## src/rtl/bias_seq_pkg.sv

```systemverilog
// Shared types and constants for the EG1D80V bias/bandgap power-up sequencer.
package bias_seq_pkg;

  typedef enum logic [2:0] {
    ST_OFF        = 3'd0,
    ST_STARTUP    = 3'd1,
    ST_SETTLE     = 3'd2,
    ST_WAIT_VALID = 3'd3,
    ST_READY      = 3'd4,
    ST_FAULT      = 3'd5
  } seqState_t;

  localparam int TRIM_BIAS_W = 4;
  localparam int TRIM_CURV_W = 5;
  localparam int TRIM_VBG_W  = 5;

  localparam int DEF_STARTUP_CYC   = 16;
  localparam int DEF_SETTLE_CYC    = 256;
  localparam int DEF_VALID_TIMEOUT = 1024;
  localparam int DEF_MAX_RETRY     = 3;
  localparam int DEF_CNT_W         = 12;

endpackage

```

## src/rtl/bias_seq_sync.sv

```systemverilog
// Two-flop synchronizer with a configurable reset value.
module bias_seq_sync #(
  parameter logic RST_VAL = 1'b1
) (
  input  logic clk,
  input  logic rst,
  input  logic d,
  output logic q
);

  logic meta;

  always_ff @(posedge clk or posedge rst) begin
    if (rst) begin
      meta <= RST_VAL;
      q    <= RST_VAL;
    end else begin
      meta <= d;
      q    <= meta;
    end
  end

endmodule

```

## src/rtl/bias_bg_seq_ctrl.sv

```systemverilog
// Power-up sequencer for the EG1D80V bias/bandgap macro: startup pulse, settle, valid wait, retry.
// Optional build macro TRIM_LIVE_UPDATE_EN: trims track config while READY, with a loss-of-valid grace window.
module bias_bg_seq_ctrl
  import bias_seq_pkg::*;
#(
  parameter int STARTUP_CYC   = DEF_STARTUP_CYC,
  parameter int SETTLE_CYC    = DEF_SETTLE_CYC,
  parameter int VALID_TIMEOUT = DEF_VALID_TIMEOUT,
  parameter int MAX_RETRY     = DEF_MAX_RETRY,
  parameter int CNT_W         = DEF_CNT_W
) (
  input  logic                   CLK_I,
  input  logic                   RST_I,
  input  logic                   REQ_EN_I,
  input  logic                   REQ_VBIAS_I,
  input  logic [TRIM_BIAS_W-1:0] TRIM_BIAS_CFG_I,
  input  logic [TRIM_CURV_W-1:0] TRIM_CURV_CFG_I,
  input  logic [TRIM_VBG_W-1:0]  TRIM_VBG_CFG_I,
  input  logic                   BG_VALID_N_I,
  output logic                   EN_O,
  output logic                   BG_STARTUP_O,
  output logic                   EN_VBIAS_O,
  output logic [TRIM_BIAS_W-1:0] TRIM_BIAS_O,
  output logic [TRIM_CURV_W-1:0] TRIM_CURV_O,
  output logic [TRIM_VBG_W-1:0]  TRIM_VBG_O,
  output logic                   READY_O,
  output logic                   FAIL_O,
  output logic [2:0]             STATE_O
);

  localparam logic [CNT_W-1:0] STARTUP_LOAD = CNT_W'(STARTUP_CYC - 1);
  localparam logic [CNT_W-1:0] SETTLE_LOAD  = CNT_W'(SETTLE_CYC - 1);
  localparam logic [CNT_W-1:0] TIMEOUT_LOAD = CNT_W'(VALID_TIMEOUT - 1);
  localparam logic [2:0]       RETRY_MAX    = 3'(MAX_RETRY);

  seqState_t        state;
  logic [CNT_W-1:0] cnt;
  logic [2:0]       retryCnt;
  logic             vnS;
  logic             lossPend;
  logic             graceAct;
  logic             lossNow;
  logic             failEvt;

  bias_seq_sync #(.RST_VAL(1'b1)) uValidSync (
    .clk (CLK_I),
    .rst (RST_I),
    .d   (BG_VALID_N_I),
    .q   (vnS)
  );

  assign STATE_O = state;

  // Loss needs vn_s high on two consecutive READY cycles; lossPend remembers the first one.
  always_comb begin
    lossNow = (state == ST_READY) && vnS && lossPend && !graceAct;
    failEvt = ((state == ST_WAIT_VALID) && vnS && (cnt == '0)) || lossNow;
  end

  always_ff @(posedge CLK_I or posedge RST_I) begin
    if (RST_I) begin
      state        <= ST_OFF;
      cnt          <= '0;
      retryCnt     <= '0;
      lossPend     <= 1'b0;
      graceAct     <= 1'b0;
      EN_O         <= 1'b0;
      BG_STARTUP_O <= 1'b0;
      EN_VBIAS_O   <= 1'b0;
      READY_O      <= 1'b0;
      FAIL_O       <= 1'b0;
      TRIM_BIAS_O  <= '0;
      TRIM_CURV_O  <= '0;
      TRIM_VBG_O   <= '0;
    end else if (!REQ_EN_I && (state != ST_FAULT)) begin
      // Dropping the request wins over everything except the sticky fault; trims are kept.
      state        <= ST_OFF;
      cnt          <= '0;
      retryCnt     <= '0;
      lossPend     <= 1'b0;
      graceAct     <= 1'b0;
      EN_O         <= 1'b0;
      BG_STARTUP_O <= 1'b0;
      EN_VBIAS_O   <= 1'b0;
      READY_O      <= 1'b0;
    end else begin
      case (state)
        ST_OFF: begin
          // Only reached with REQ_EN_I high, so this is the power-up edge.
          TRIM_BIAS_O  <= TRIM_BIAS_CFG_I;
          TRIM_CURV_O  <= TRIM_CURV_CFG_I;
          TRIM_VBG_O   <= TRIM_VBG_CFG_I;
          EN_O         <= 1'b1;
          BG_STARTUP_O <= 1'b1;
          retryCnt     <= '0;
          cnt          <= STARTUP_LOAD;
          state        <= ST_STARTUP;
        end
        ST_STARTUP: begin
          if (cnt == '0) begin
            BG_STARTUP_O <= 1'b0;
            cnt          <= SETTLE_LOAD;
            state        <= ST_SETTLE;
          end else begin
            cnt <= cnt - 1'b1;
          end
        end
        ST_SETTLE: begin
          if (cnt == '0) begin
            cnt   <= TIMEOUT_LOAD;
            state <= ST_WAIT_VALID;
          end else begin
            cnt <= cnt - 1'b1;
          end
        end
        ST_WAIT_VALID: begin
          if (!vnS) begin
            READY_O  <= 1'b1;
            retryCnt <= '0;
            cnt      <= '0;
            lossPend <= 1'b0;
            graceAct <= 1'b0;
            state    <= ST_READY;
          end else if (cnt != '0) begin
            cnt <= cnt - 1'b1;
          end
        end
        ST_READY: begin
          EN_VBIAS_O <= REQ_VBIAS_I;
          lossPend   <= vnS && !graceAct;
`ifdef TRIM_LIVE_UPDATE_EN
          // Any trim change reopens a settle-length window in which valid is not monitored.
          if ({TRIM_BIAS_CFG_I, TRIM_CURV_CFG_I, TRIM_VBG_CFG_I} !=
              {TRIM_BIAS_O, TRIM_CURV_O, TRIM_VBG_O}) begin
            TRIM_BIAS_O <= TRIM_BIAS_CFG_I;
            TRIM_CURV_O <= TRIM_CURV_CFG_I;
            TRIM_VBG_O  <= TRIM_VBG_CFG_I;
            graceAct    <= 1'b1;
            cnt         <= SETTLE_LOAD;
          end else if (graceAct) begin
            if (cnt == '0) begin
              graceAct <= 1'b0;
            end else begin
              cnt <= cnt - 1'b1;
            end
          end
`endif
        end
        ST_FAULT: begin
          if (!REQ_EN_I) begin
            FAIL_O   <= 1'b0;
            retryCnt <= '0;
            cnt      <= '0;
            state    <= ST_OFF;
          end
        end
        default: state <= ST_OFF;
      endcase

      // Shared failure path for valid timeout and loss of valid in READY.
      if (failEvt) begin
        READY_O    <= 1'b0;
        EN_VBIAS_O <= 1'b0;
        lossPend   <= 1'b0;
        graceAct   <= 1'b0;
        if (retryCnt < RETRY_MAX) begin
          retryCnt     <= retryCnt + 3'd1;
          BG_STARTUP_O <= 1'b1;
          cnt          <= STARTUP_LOAD;
          state        <= ST_STARTUP;
        end else begin
          EN_O         <= 1'b0;
          BG_STARTUP_O <= 1'b0;
          FAIL_O       <= 1'b1;
          cnt          <= '0;
          state        <= ST_FAULT;
        end
      end
    end
  end

endmodule

```

## config.mk

```make
export PLATFORM = ihp-sg13g2
export DESIGN_NAME = bias_bg_seq_ctrl
export DESIGN_NICKNAME = d
export VERILOG_FILES = /design/src/rtl/bias_seq_pkg.sv /design/src/rtl/bias_seq_sync.sv /design/src/rtl/bias_bg_seq_ctrl.sv
export SDC_FILE = /design/constraint.sdc
export NUM_CORES = 1
export LEC_CHECK = 0
export ABC_AREA = 0
export BUFFER_PORTS_ARGS = -buffer_cell sg13g2_buf_2
export CAP_MARGIN = 20
export CORE_ASPECT_RATIO = 1.25
export CORE_MARGIN = 30
export CORE_UTILIZATION = 55
export DETAILED_ROUTE_END_ITERATION = 8
export MAX_ROUTING_LAYER = Metal4
export PLACE_DENSITY = 0.87
export SLEW_MARGIN = 20
export SYNTH_ARGS = -nofsm -noshare
export SYNTH_HDL_FRONTEND = slang
export SYNTH_SLANG_ARGS = --single-unit
```

## constraint.sdc

```tcl
create_clock -name CLK_I -period 1.4 [get_ports CLK_I]
set_input_delay 0.28 -clock CLK_I [delete_from_list [all_inputs] [get_ports CLK_I]]
set_output_delay 0.28 -clock CLK_I [all_outputs]
set_load 0.03 [all_outputs]
```

==> results of run 1 <==
sequential cells by signal (all words and copies together), names as in the netlist:
signal / cells
retryCnt: 3
uValidSync.q: 1
TRIM_CURV_O: 5
BG_STARTUP_O: 1
TRIM_VBG_O: 5
uValidSync.meta: 1
TRIM_BIAS_O: 4
cnt: 12
READY_O: 1
STATE_O: 3
EN_O: 1
lossPend: 1
FAIL_O: 1
EN_VBIAS_O: 1
cells by family (layout without fill, tap and decap cells):
kind of cell	after synthesis	after routing	synth area share
buffers and inverters	28	91	0.05744
xor gates and xnor gates	1	1	0.003706
AOI/OAI and AO/OA	62	62	0.1569
and+or+nand+nor	90	90	0.2122
DFF	40	40	0.5003
muxes	15	15	0.06948
repair_timing:
item | in CTS | in global routing
setup buffers | 0 | 2
gates resized for setup | 0 | 1
setup endpoints to repair | 0 | 6
worst max-delay path, cell delays in order (launching register included):
cell and delay (ps):
sg13g2_dfrbpq_1 250, sg13g2_nor4_2 230, sg13g2_and3_1 240, sg13g2_o21ai_1 170
sg13g2_a221oi_1 190, sg13g2_or3_1 120
how the worst max path moves through the flow:
stage | start | endpoint | slack (ps) | cells past startpoint
after floorplan | RST_I | BG_STARTUP_O$_DFFE_PP0P_ | 220 | 1
after global placement | cnt[0]$_DFFE_PP0P_ | BG_STARTUP_O$_DFFE_PP0P_ | 150 | 6
after detailed placement | cnt[0]$_DFFE_PP0P_ | BG_STARTUP_O$_DFFE_PP0P_ | 70 | 6
after CTS | cnt[0]$_DFFE_PP0P_ | BG_STARTUP_O$_DFFE_PP0P_ | 60 | 6
after global routing | cnt[0]$_DFFE_PP0P_ | BG_STARTUP_O$_DFFE_PP0P_ | 4 | 6
final | cnt[0]$_DFFE_PP0P_ | STATE_O[0]$_DFFE_PP0P_ | 80 | 5
stage by stage:
| stage | cells | instance area (um^2) | worst slack [ps] |
|---|---|---|---|
| floorplan | 236 | 3917 | 215.7 |
| global placement | 288 | 4344 | 145.9 |
| detailed placement | 288 | 4344 | 68.86 |
| CTS | 297 | 4474 | 62.99 |
| global route | 299 | 4491 | 3.965 |
| finish | 299 | 4491 | 76.30 |
metal layers:
metal	global-route usage	vias up	wire, um
Metal5	-	-	0
Metal4	0.002380	0	548
Metal2	0.1616	887	4956
Metal1	-	997	-
Metal3	0.06200	104	2721
synthesized netlist by cell type, types with 3 or more instances:
cell type,instances,area share
sg13g2_a21oi_1,20,0.046
sg13g2_a221oi_1,5,0.019
sg13g2_a22oi_1,10,0.028
sg13g2_and2_1,3,0.0069
sg13g2_buf_1,3,0.0056
sg13g2_buf_2,6,0.014
sg13g2_dfrbpq_1,40,0.50
sg13g2_inv_1,16,0.022
sg13g2_mux2_1,15,0.069
sg13g2_nand2_1,21,0.039
sg13g2_nand2b_1,7,0.016
sg13g2_nand3_1,11,0.025
sg13g2_nand3b_1,3,0.0097
sg13g2_nor2_1,17,0.031
sg13g2_nor2b_1,4,0.0093
sg13g2_nor3_1,7,0.016
sg13g2_o21ai_1,25,0.058
area by class of cell:
type                            instances  area share
Clock buffer                            9     0.02909
Inverter                               16     0.01939
Multi-Input combinational cell        168      0.3859
Sequential cell                        40      0.4364
Timing Repair Buffer                   66      0.1293
power breakdown:
| group | internal, mW | switching [mW] |
|---|---|---|
| Clock | 0.235 | 0.240 |
| Combinational | 0.632 | 0.903 |
| Sequential | 2.04 | 0.186 |
==> impl_table.tex, run 1 <==
\begin{tabular}{lr}
\hline
Metric & Value \\
\hline
\multicolumn{2}{l}{\textbf{STA}} \\
\quad Endpoints failing hold & 0 \\
\quad Total negative slack for setup checks & 0 ps \\
\quad Setup repair after global routing missed its margin & false \\
\quad Final setup violation count & 0 \\
\quad Final slew viol count & 0 \\
\quad Max-Slew Margin vs Limit & 0.8432 \\
\quad Clock period minus worst slack & 1324 ps \\
\quad Period utilisation layout & 0.9455 \\
\quad Number of max-fanout violations in the final report & 0 \\
\quad Slew at the pin closest to its max-slew limit & 393.2 ps \\
\quad Fmax & 0.7555 GHz \\
\quad Setup skew after layout & 5.041 ps \\
\quad Worst hold slack & 163.2 ps \\
\multicolumn{2}{l}{\textbf{Finish}} \\
\quad Top library cells by usage in the layout, fill and taps aside & sg13g2\_buf\_2 (43), sg13g2\_dfrbpq\_1 (40), sg13g2\_o21ai\_1 (25) \\
\quad Most frequent standard cell in the layout excluding fill and tap cells & sg13g2\_buf\_2 \\
\quad Seq. cell area & 1960 um\^{}2 \\
\quad Share of the core filled with cells in the final layout & 0.6611 \\
\quad Growth of design area from synthesis to finish & 14.64\% \\
\quad Share of layout cells above drive strength 1 & 0.2040 \\
\quad Final \#Nets & 320 \\
\quad Filler instances & 330 \\
\quad Multi-input combinational cell area & 1733 um\^{}2 \\
\quad Number of diodes added for antenna fixing & 0 \\
\multicolumn{2}{l}{\textbf{Worst setup path}} \\
\quad Worst setup path class & reg -> reg \\
\quad Worst endpoint required time & 1500 ps \\
\quad WP data arrival & 1430 ps \\
\quad Critical register-to-register path startpoint & cnt[0]\$\_DFFE\_PP0P\_ \\
\quad Worst reg-to-reg setup slack & 80 ps \\
\quad Worst Setup End Kind & flip-flop \\
\quad Worst r2r dst & STATE\_O[0]\$\_DFFE\_PP0P\_ \\
\quad Length in cells of the worst reg-to-reg path & 5 \\
\quad Startpoint Class & flip-flop \\
\quad Top fanout value on the critical path & 8 \\
\multicolumn{2}{l}{\textbf{Logic synthesis}} \\
\quad Number of distinct library cells after synthesis & 32 \\
\quad Number of flip-flops and latches in the synthesized netlist & 40 \\
\quad Count of mapped cells out of synthesis & 236 \\
\quad Synthesized netlist net count & 255 \\
\quad Avg Cell Area, Syn & 16.60 um\^{}2 \\
\quad Flip-flop cell with the highest count after synthesis & sg13g2\_dfrbpq\_1 \\
\quad Combined area of all synthesized cells & 3917 um\^{}2 \\
\quad Register area share after synthesis & 0.5003 \\
\quad Number of warning messages in the yosys log & 1 \\
\multicolumn{2}{l}{\textbf{Run}} \\
\quad Number of max-cap violations & 0 \\
\multicolumn{2}{l}{\textbf{Min path}} \\
\quad Worst hold path class & in -> reg \\
\quad Hold path startpoint & BG\_VALID\_N\_I \\
\quad Endpoint with the worst hold slack & uValidSync.meta\$\_DFF\_PP1\_ \\
\quad Hold Path Cell Cnt & 2 \\
\multicolumn{2}{l}{\textbf{CTS}} \\
\quad Root Buffer Master & sg13g2\_buf\_4 \\
\quad Clock tree from TritonCTS & done \\
\quad CTS HTree Levels & 3 \\
\quad Number of CTS-inserted buffers & 9 \\
\quad Register clock-pin slew on the reported worst setup and hold paths & 40 ps \\
\quad Clock net sink count & 40 \\
\quad Clk buf depth & 2 \\
\quad Clock latency reported for the late side of the worst-skew pair & 220 ps \\
\quad Hold-fix buffer count after cts & 0 \\
\multicolumn{2}{l}{\textbf{Power and ir drop}} \\
\quad Power density normalized to cell area & 942.5 nW/um\^{}2 \\
\quad Reported leakage power & 170.9 nW \\
\quad Total chip power & 4.232 mW \\
\quad VDD IR max & 10980 uV \\
\multicolumn{2}{l}{\textbf{Detailed routing}} \\
\quad Wirelength, routed & 8226 um \\
\quad Post-route ant nets & 0 \\
\quad Post-detailed-route via-to-cell ratio & 6.649 \\
\quad 1st-pass router iterations & 4 \\
\quad Detailed Route Iter0 Violations & 163 \\
\quad DRC violations left & 0 \\
\quad Via count of the routed design & 1988 \\
\quad Avg WL per Cell & 27.51 um \\
\multicolumn{2}{l}{\textbf{Floorplanning}} \\
\quad Die outline area & 20910 um\^{}2 \\
\quad Chip Height & 154.4 um \\
\quad Initial core utilization & 0.5767 \\
\quad TAP cells & 0 \\
\quad DIE WIDTH & 135.5 um \\
\quad Number of ports placed on the die boundary & 41 \\
\quad CORE AREA & 6793 um\^{}2 \\
\quad Number of rows in the core area & 24 \\
\multicolumn{2}{l}{\textbf{Global routing}} \\
\quad Wire length of the first global-routing pass & 12510 um \\
\quad Global-route congestion overflow total & 0 \\
\quad Via count of the first global-routing pass & 1860 \\
\quad Largest net degree at the start of global routing & 9 \\
\quad Initial antenna violation count & 0 \\
\quad Global-route usage over all layers & 0.07430 \\
\multicolumn{2}{l}{\textbf{Placed design}} \\
\quad Weighted congestion reported at the end of routability-driven placement & 0.6203 \\
\quad Final HPWL DP & 6737 um \\
\quad Total of buffers placed on input and output ports & 40 \\
\multicolumn{2}{l}{\textbf{Run status}} \\
\quad Status & complete, no violations \\
\hline
\end{tabular}
No activity file was read; power rests on OpenSTA's default activity.
==> run 2, diff against run 1 <==
CORE_MARGIN = 25   (was 30)
==> run 2 against run 1 <==
Largest power group unchanged. Sequential cell count stayed put. Sequential share of layout area down 0.088 points. Via count shrank 0.30%. Cell count grew 0.67%. Worst setup slack improved by 31 ps. Global-route usage increased by 1.0 points. Clock-buffer cell count did not move. Clock power grew 1%. Combinational power hardly changed. First-iteration DRC count is 41% higher. Fmax increased by 2.4%. Die area fell by 13%.
==> impl_table.tex, run 2 (synthesis gave the netlist of run 1 again) <==
\begin{tabular}{lr}
\hline
Metric & Value \\
\hline
\multicolumn{2}{l}{\textbf{Worst setup path}} \\
\quad Slowest stage delay, CP & 230 ps \\
\quad Worst endpoint required time & 1490 ps \\
\quad List of cells traversed by the critical path & nor4\_1 > nand3\_1 > o21ai\_1 > buf\_2 > a22oi\_1 > o21ai\_1 \\
\quad Startpoint Class & flip-flop \\
\quad Worst Setup End Kind & flip-flop \\
\quad WP data arrival & 1380 ps \\
\quad Top fanout value on the critical path & 8 \\
\quad Highest-delay cell along the critical path & sg13g2\_nor4\_1 \\
\quad Most prevalent standard cell on the critical path & sg13g2\_o21ai\_1 \\
\quad Worst setup path class & reg -> reg \\
\multicolumn{2}{l}{\textbf{STA}} \\
\quad Number of max-fanout violations in the final report & 0 \\
\quad Setup skew after layout & 7.342 ps \\
\quad Setup repair after global routing missed its margin & false \\
\quad Slew at the pin closest to its max-slew limit & 259.8 ps \\
\quad Max-Slew Margin vs Limit & 0.8964 \\
\quad Crit path setup slack, layout & 107.8 ps \\
\quad Endpoints failing hold & 0 \\
\quad Clock period minus worst slack & 1292 ps \\
\quad Final slew viol count & 0 \\
\quad Period utilisation layout & 0.9230 \\
\quad Final setup violation count & 0 \\
\quad Fmax & 0.7739 GHz \\
\quad Total negative slack for setup checks & 0 ps \\
\quad Worst hold slack & 162.3 ps \\
\multicolumn{2}{l}{\textbf{Finish}} \\
\quad Growth of design area from synthesis to finish & 14.87\% \\
\quad Area of all placed cells without fillers & 4500 um\^{}2 \\
\quad Register bank with the most flops & cnt \\
\quad Registers with the most flip-flops & cnt x12, TRIM\_CURV\_O x5, TRIM\_VBG\_O x5 \\
\quad Final \#Nets & 322 \\
\quad Number of flip-flops in the largest register & 12 \\
\quad Share of layout cells above drive strength 1 & 0.2093 \\
\quad Final standard cell count with taps included and fillers excluded & 301 \\
\quad Number of diodes added for antenna fixing & 0 \\
\quad Most frequent standard cell in the layout excluding fill and tap cells & sg13g2\_buf\_2 \\
\quad Top library cells by usage in the layout, fill and taps aside & sg13g2\_buf\_2 (45), sg13g2\_dfrbpq\_1 (40), sg13g2\_o21ai\_1 (25) \\
\multicolumn{2}{l}{\textbf{Placed design}} \\
\quad Total of buffers placed on input and output ports & 40 \\
\quad Weighted congestion reported at the end of routability-driven placement & 0.6303 \\
\quad Final HPWL DP & 6314 um \\
\quad Number of placed instances, taps included & 290 \\
\quad Placed cell area & 4345 um\^{}2 \\
\quad Worst setup slack after placement & 51.74 ps \\
\multicolumn{2}{l}{\textbf{Power and ir drop}} \\
\quad Share of power burned in combinational logic & 0.362 \\
\quad VDD IR max & 9788 uV \\
\quad Total internal power & 2.905 mW \\
\quad Net switching power & 1.334 mW \\
\quad Reported leakage power & 168.0 nW \\
\quad Sequential power share & 0.524 \\
\quad Portion of total power attributed to the clock network & 0.114 \\
\quad Power density normalized to cell area & 942.2 nW/um\^{}2 \\
\quad Fraction of power spent switching nets & 0.3147 \\
\multicolumn{2}{l}{\textbf{Detailed routing}} \\
\quad Post-detailed-route via-to-cell ratio & 6.585 \\
\quad Avg WL per Cell & 26.28 um \\
\quad Post-route ant nets & 0 \\
\quad Via count of the routed design & 1982 \\
\quad Detailed Route Iter0 Violations & 230 \\
\quad Wirelength, routed & 7911 um \\
\quad DRC violations left & 0 \\
\quad Sum of Metal3 wire segment lengths after detailed routing & 2779 um \\
\quad 1st-pass router iterations & 4 \\
\quad Routed length on Metal4 & 511 um \\
\quad Routed Metal2 length & 4620 um \\
\multicolumn{2}{l}{\textbf{CTS}} \\
\quad Root Buffer Master & sg13g2\_buf\_4 \\
\quad Clock net sink count & 40 \\
\quad CTS HTree Levels & 3 \\
\quad Clock tree from TritonCTS & done \\
\quad Clk buf depth & 2 \\
\quad Clock latency reported for the late side of the worst-skew pair & 230 ps \\
\quad Register clock-pin slew on the reported worst setup and hold paths & 40 ps \\
\quad Number of CTS-inserted buffers & 9 \\
\multicolumn{2}{l}{\textbf{Floorplanning}} \\
\quad Die outline area & 18110 um\^{}2 \\
\quad Initial core utilization & 0.5767 \\
\quad TAP cells & 0 \\
\quad CORE AREA & 6793 um\^{}2 \\
\quad Chip Height & 144.4 um \\
\quad Number of ports placed on the die boundary & 41 \\
\quad DIE WIDTH & 125.5 um \\
\quad Number of rows in the core area & 24 \\
\multicolumn{2}{l}{\textbf{Run}} \\
\quad Number of max-cap violations & 0 \\
\multicolumn{2}{l}{\textbf{Global routing}} \\
\quad Via count of the first global-routing pass & 1896 \\
\quad Initial antenna violation count & 0 \\
\quad Global-route usage over all layers & 0.08465 \\
\quad Global-route congestion overflow total & 0 \\
\quad Largest net degree at the start of global routing & 9 \\
\quad Wire length of the first global-routing pass & 12510 um \\
\multicolumn{2}{l}{\textbf{Run status}} \\
\quad Status & complete, no violations \\
\multicolumn{2}{l}{\textbf{Min path}} \\
\quad Worst hold path class & in -> reg \\
\hline
\end{tabular}
[run 2: changes by cell type in the layout (fill, tap and decap cells not counted), sizes merged]
| cell | delta |
|---|---|
| buf | +2 |
[run 2: power by group through the flow]
stage          clock, mW  sequential, mW  combinational, mW
3_3_place_gp           0            2.22               1.49
6_report           0.483            2.22               1.54
2_1_floorplan          0            2.43              0.864
5_1_grt            0.540            2.25               1.67
3_5_place_dp           0            2.24               1.52
4_1_cts            0.495            2.22               1.53
[run 2: what timing repair did]
action,CTS,global route
hold endpoints to repair,0,0
endpoints found under the setup margin,0,6
gates resized for setup,0,1
setup buffers,0,2
hold buffers,0,0
[run 2: path summary, 6_finish.rpt]
| check | slack [ps] | end | cells after the start | start |
|---|---|---|---|---|
| worst min-delay path | 160 | uValidSync.meta$_DFF_PP1_ | 2 | BG_VALID_N_I |
| worst max register to register | 110 | cnt[0]$_DFFE_PP0P_ | 6 | cnt[8]$_DFFE_PP0P_ |
| max in group asynchronous | 700 | cnt[2]$_DFFE_PP0P_ | 4 | RST_I |
| min in group asynchronous | 330 | TRIM_VBG_O[3]$_DFFE_PP0P_ | 2 | RST_I |
| worst max-delay path | 110 | cnt[0]$_DFFE_PP0P_ | 6 | cnt[8]$_DFFE_PP0P_ |
| worst min register to register | 200 | uValidSync.q$_DFF_PP1_ | 0 | uValidSync.meta$_DFF_PP1_ |
[run 2: worst max-delay path: cells and delay by family, from the launching register on]
kind | cells | cell delay [ps]
compound gates | 3 | 370
buf+inv | 1 | 150
flops | 1 | 220
simple gates | 2 | 420
[run 2: cell type report]
class | count | area [um^2]
Clock buffer | 9 | 130.6
Fill cell | 331 | 2293
Inverter | 16 | 87.09
Multi-Input combinational cell | 168 | 1733
Sequential cell | 40 | 1960
Timing Repair Buffer | 68 | 589.7
[run 2: per-stage QoR]
stage	power [mW]	utilization
floorplan	3.297	-
global placement	3.704	0.6397
detailed placement	3.761	0.6397
CTS	4.249	0.6589
global route	4.468	0.6624
finish	4.240	0.6624
[run 2: per-layer routing]
| layer | vias to the layer above | share of wire | GRT usage |
|---|---|---|---|
| Metal3 | 104 | 0.35 | 0.07599 |
| Metal4 | 0 | 0.065 | 0.0009990 |
| Metal1 | 999 | - | - |
| Metal2 | 879 | 0.58 | 0.1793 |
| Metal5 | - | 0 | - |
==> run 3, diff against run 2 <==
clock period = 1.2 ns   (was 1.4 ns; I/O delays follow)
==> run 3 against run 2 <==
Critical path depth grew 1. Hold slack lost 40 ps. Via count rose by 6.4%. Combinational power is 31% higher. Clock power rose by 17%. Die area unchanged. Largest power group unchanged.
==> impl_table.tex, run 3 (synthesis gave the netlist of run 1 again) <==
\begin{tabular}{lr}
\hline
Metric & Value \\
\hline
\multicolumn{2}{l}{\textbf{Run status}} \\
\quad Status & complete, no violations \\
\multicolumn{2}{l}{\textbf{Finish}} \\
\quad Seq. cell area & 1967 um\^{}2 \\
\quad Growth of design area from synthesis to finish & 22.05\% \\
\quad Area of all placed cells without fillers & 4781 um\^{}2 \\
\quad Final \#Nets & 353 \\
\quad Filler instances & 321 \\
\quad Most frequent standard cell in the layout excluding fill and tap cells & sg13g2\_buf\_2 \\
\quad Top library cells by usage in the layout, fill and taps aside & sg13g2\_buf\_2 (48), sg13g2\_buf\_1 (47), sg13g2\_dfrbpq\_1 (36) \\
\quad Number of flip-flops in the largest register & 12 \\
\quad Register bank with the most flops & cnt \\
\quad Share of layout cells above drive strength 1 & 0.2259 \\
\quad Multi-input combinational cell area & 1744 um\^{}2 \\
\quad Registers with the most flip-flops & cnt x12, TRIM\_CURV\_O x5, TRIM\_VBG\_O x5 \\
\quad Number of diodes added for antenna fixing & 0 \\
\multicolumn{2}{l}{\textbf{STA}} \\
\quad Max-Slew Margin vs Limit & 0.9130 \\
\quad Final setup violation count & 0 \\
\quad Period utilisation layout & 0.9782 \\
\quad Slew at the pin closest to its max-slew limit & 218.1 ps \\
\quad Setup repair after global routing missed its margin & true \\
\quad Crit path setup slack, layout & 26.13 ps \\
\quad Clock period minus worst slack & 1174 ps \\
\quad Fmax & 0.8519 GHz \\
\quad Setup skew after layout & 7.024 ps \\
\quad Endpoints failing hold & 0 \\
\quad Final slew viol count & 0 \\
\quad Number of max-fanout violations in the final report & 0 \\
\multicolumn{2}{l}{\textbf{Detailed routing}} \\
\quad Sum of Metal3 wire segment lengths after detailed routing & 3009 um \\
\quad DRC violations left & 0 \\
\quad Post-detailed-route via-to-cell ratio & 6.349 \\
\quad 1st-pass router iterations & 4 \\
\quad Routed Metal2 length & 4695 um \\
\quad Wirelength, routed & 8337 um \\
\quad Routed length on Metal4 & 632 um \\
\quad Post-route ant nets & 0 \\
\quad Via count of the routed design & 2108 \\
\quad Avg WL per Cell & 25.11 um \\
\quad Detailed Route Iter0 Violations & 276 \\
\multicolumn{2}{l}{\textbf{CTS}} \\
\quad Register clock-pin slew on the reported worst setup and hold paths & 50 ps \\
\quad Clock net sink count & 40 \\
\quad Root Buffer Master & sg13g2\_buf\_4 \\
\quad CTS HTree Levels & 3 \\
\quad Clock tree from TritonCTS & done \\
\quad Number of CTS-inserted buffers & 9 \\
\quad Hold-fix buffer count after cts & 0 \\
\quad Clk buf depth & 2 \\
\quad Clock latency reported for the late side of the worst-skew pair & 230 ps \\
\multicolumn{2}{l}{\textbf{Global routing}} \\
\quad Wire length of the first global-routing pass & 13270 um \\
\quad Initial antenna violation count & 0 \\
\quad Via count of the first global-routing pass & 2005 \\
\quad Global-route usage over all layers & 0.08961 \\
\quad Global-route congestion overflow total & 0 \\
\quad Largest net degree at the start of global routing & 9 \\
\multicolumn{2}{l}{\textbf{Floorplanning}} \\
\quad CORE AREA & 6793 um\^{}2 \\
\quad Die outline area & 18110 um\^{}2 \\
\quad DIE WIDTH & 125.5 um \\
\quad Number of rows in the core area & 24 \\
\quad Number of ports placed on the die boundary & 41 \\
\quad TAP cells & 0 \\
\quad Initial core utilization & 0.5767 \\
\quad Chip Height & 144.4 um \\
\multicolumn{2}{l}{\textbf{Placed design}} \\
\quad Total of buffers placed on input and output ports & 40 \\
\quad Placed cell area & 4570 um\^{}2 \\
\quad Final HPWL DP & 6668 um \\
\quad Weighted congestion reported at the end of routability-driven placement & 0.6650 \\
\quad Worst setup slack after placement & 8.503 ps \\
\multicolumn{2}{l}{\textbf{Power and ir drop}} \\
\quad Reported leakage power & 155.4 nW \\
\quad Power density normalized to cell area & 1076 nW/um\^{}2 \\
\quad VDD IR max & 9415 uV \\
\multicolumn{2}{l}{\textbf{Worst setup path}} \\
\quad Slowest stage delay, CP & 230 ps \\
\quad Dominant delay contributor by cell family on the critical path & simple AND/OR/NAND/NOR gates \\
\quad Highest-delay cell along the critical path & sg13g2\_dfrbpq\_2 \\
\quad List of cells traversed by the critical path & buf\_1 > nand2b\_1 > o21ai\_1 > buf\_1 > and2\_1 > or2\_1 > mux2\_1 \\
\quad Top fanout value on the critical path & 8 \\
\quad Worst endpoint required time & 1320 ps \\
\quad WP data arrival & 1290 ps \\
\quad Buf+Inv Stages, Crit Path & 2 \\
\quad Worst Setup End Kind & flip-flop \\
\quad Startpoint Class & flip-flop \\
\quad Most prevalent standard cell on the critical path & sg13g2\_buf\_1 \\
\quad Worst setup path class & reg -> reg \\
\multicolumn{2}{l}{\textbf{Run}} \\
\quad Number of max-cap violations & 0 \\
\multicolumn{2}{l}{\textbf{Min path}} \\
\quad Worst hold path class & in -> reg \\
\hline
\end{tabular}
-- run 3: cell types whose count changed in the layout (fill, tap and decap cells not counted), moves of 2 or more --
cell,delta
sg13g2_buf_8,+2
sg13g2_dfrbpq_2,+4
sg13g2_buf_1,+26
sg13g2_dfrbpq_1,-4
sg13g2_buf_2,+3
-- run 3: worst paths after layout --
path	startpoint	endpoint	slack (ps)	cells past startpoint
max in group asynchronous	RST_I	retryCnt[2]$_DFF_PP0_	520	4
worst min register to register	uValidSync.meta$_DFF_PP1_	uValidSync.q$_DFF_PP1_	200	0
min in group asynchronous	RST_I	TRIM_CURV_O[2]$_DFFE_PP0P_	280	2
worst max-delay path	STATE_O[1]$_DFFE_PP0P_	BG_STARTUP_O$_DFFE_PP0P_	30	7
worst min-delay path	BG_VALID_N_I	uValidSync.meta$_DFF_PP1_	120	2
worst max register to register	STATE_O[1]$_DFFE_PP0P_	BG_STARTUP_O$_DFFE_PP0P_	30	7
-- run 3: layout make-up --
type                            count  area share
Multi-Input combinational cell    168      0.3647
Timing Repair Buffer               99      0.1784
Inverter                           16     0.01822
Sequential cell                    40      0.4114
Clock buffer                        9     0.02732
-- run 3: power breakdown --
part | switching [mW] | internal [mW]
sequential | 0.178 | 2.38
clock | 0.291 | 0.275
combinational | 1.14 | 0.878
-- run 3: metal layers --
| metal | vias up | global-route usage | share of wire |
|---|---|---|---|
| Metal1 | 1065 | - | - |
| Metal5 | - | - | 0 |
| Metal4 | 0 | 0.001499 | 0.076 |
| Metal3 | 108 | 0.08227 | 0.36 |
| Metal2 | 935 | 0.1871 | 0.56 |
-- run 3: what timing repair did --
action,in CTS,in global routing
gates resized for setup,1,9
setup buffers,0,7
pin swaps,0,10
cloned,0,0
endpoints found under the setup margin,1,15
-- run 3: stage by stage --
step	hold WS (ps)	setup TNS, ps	util	instances	power [mW]
floorplan	183.6	0	-	236	3.846
global placement	184.8	0	0.6728	316	4.465
CTS	110.2	0	0.6926	325	5.099
finish	122.1	0	0.7038	332	5.145
detailed placement	187.7	0	0.6728	316	4.526
global route	97.38	-194.9	0.7038	332	5.442
-- run 3: worst register-to-register path: stages (launching register included) --
cell and delay [ps]:
sg13g2_dfrbpq_2 230, sg13g2_buf_1 90, sg13g2_nand2b_1 100, sg13g2_o21ai_1 180, sg13g2_buf_1 120, sg13g2_and2_1 110, sg13g2_or2_1 90, sg13g2_mux2_1 150
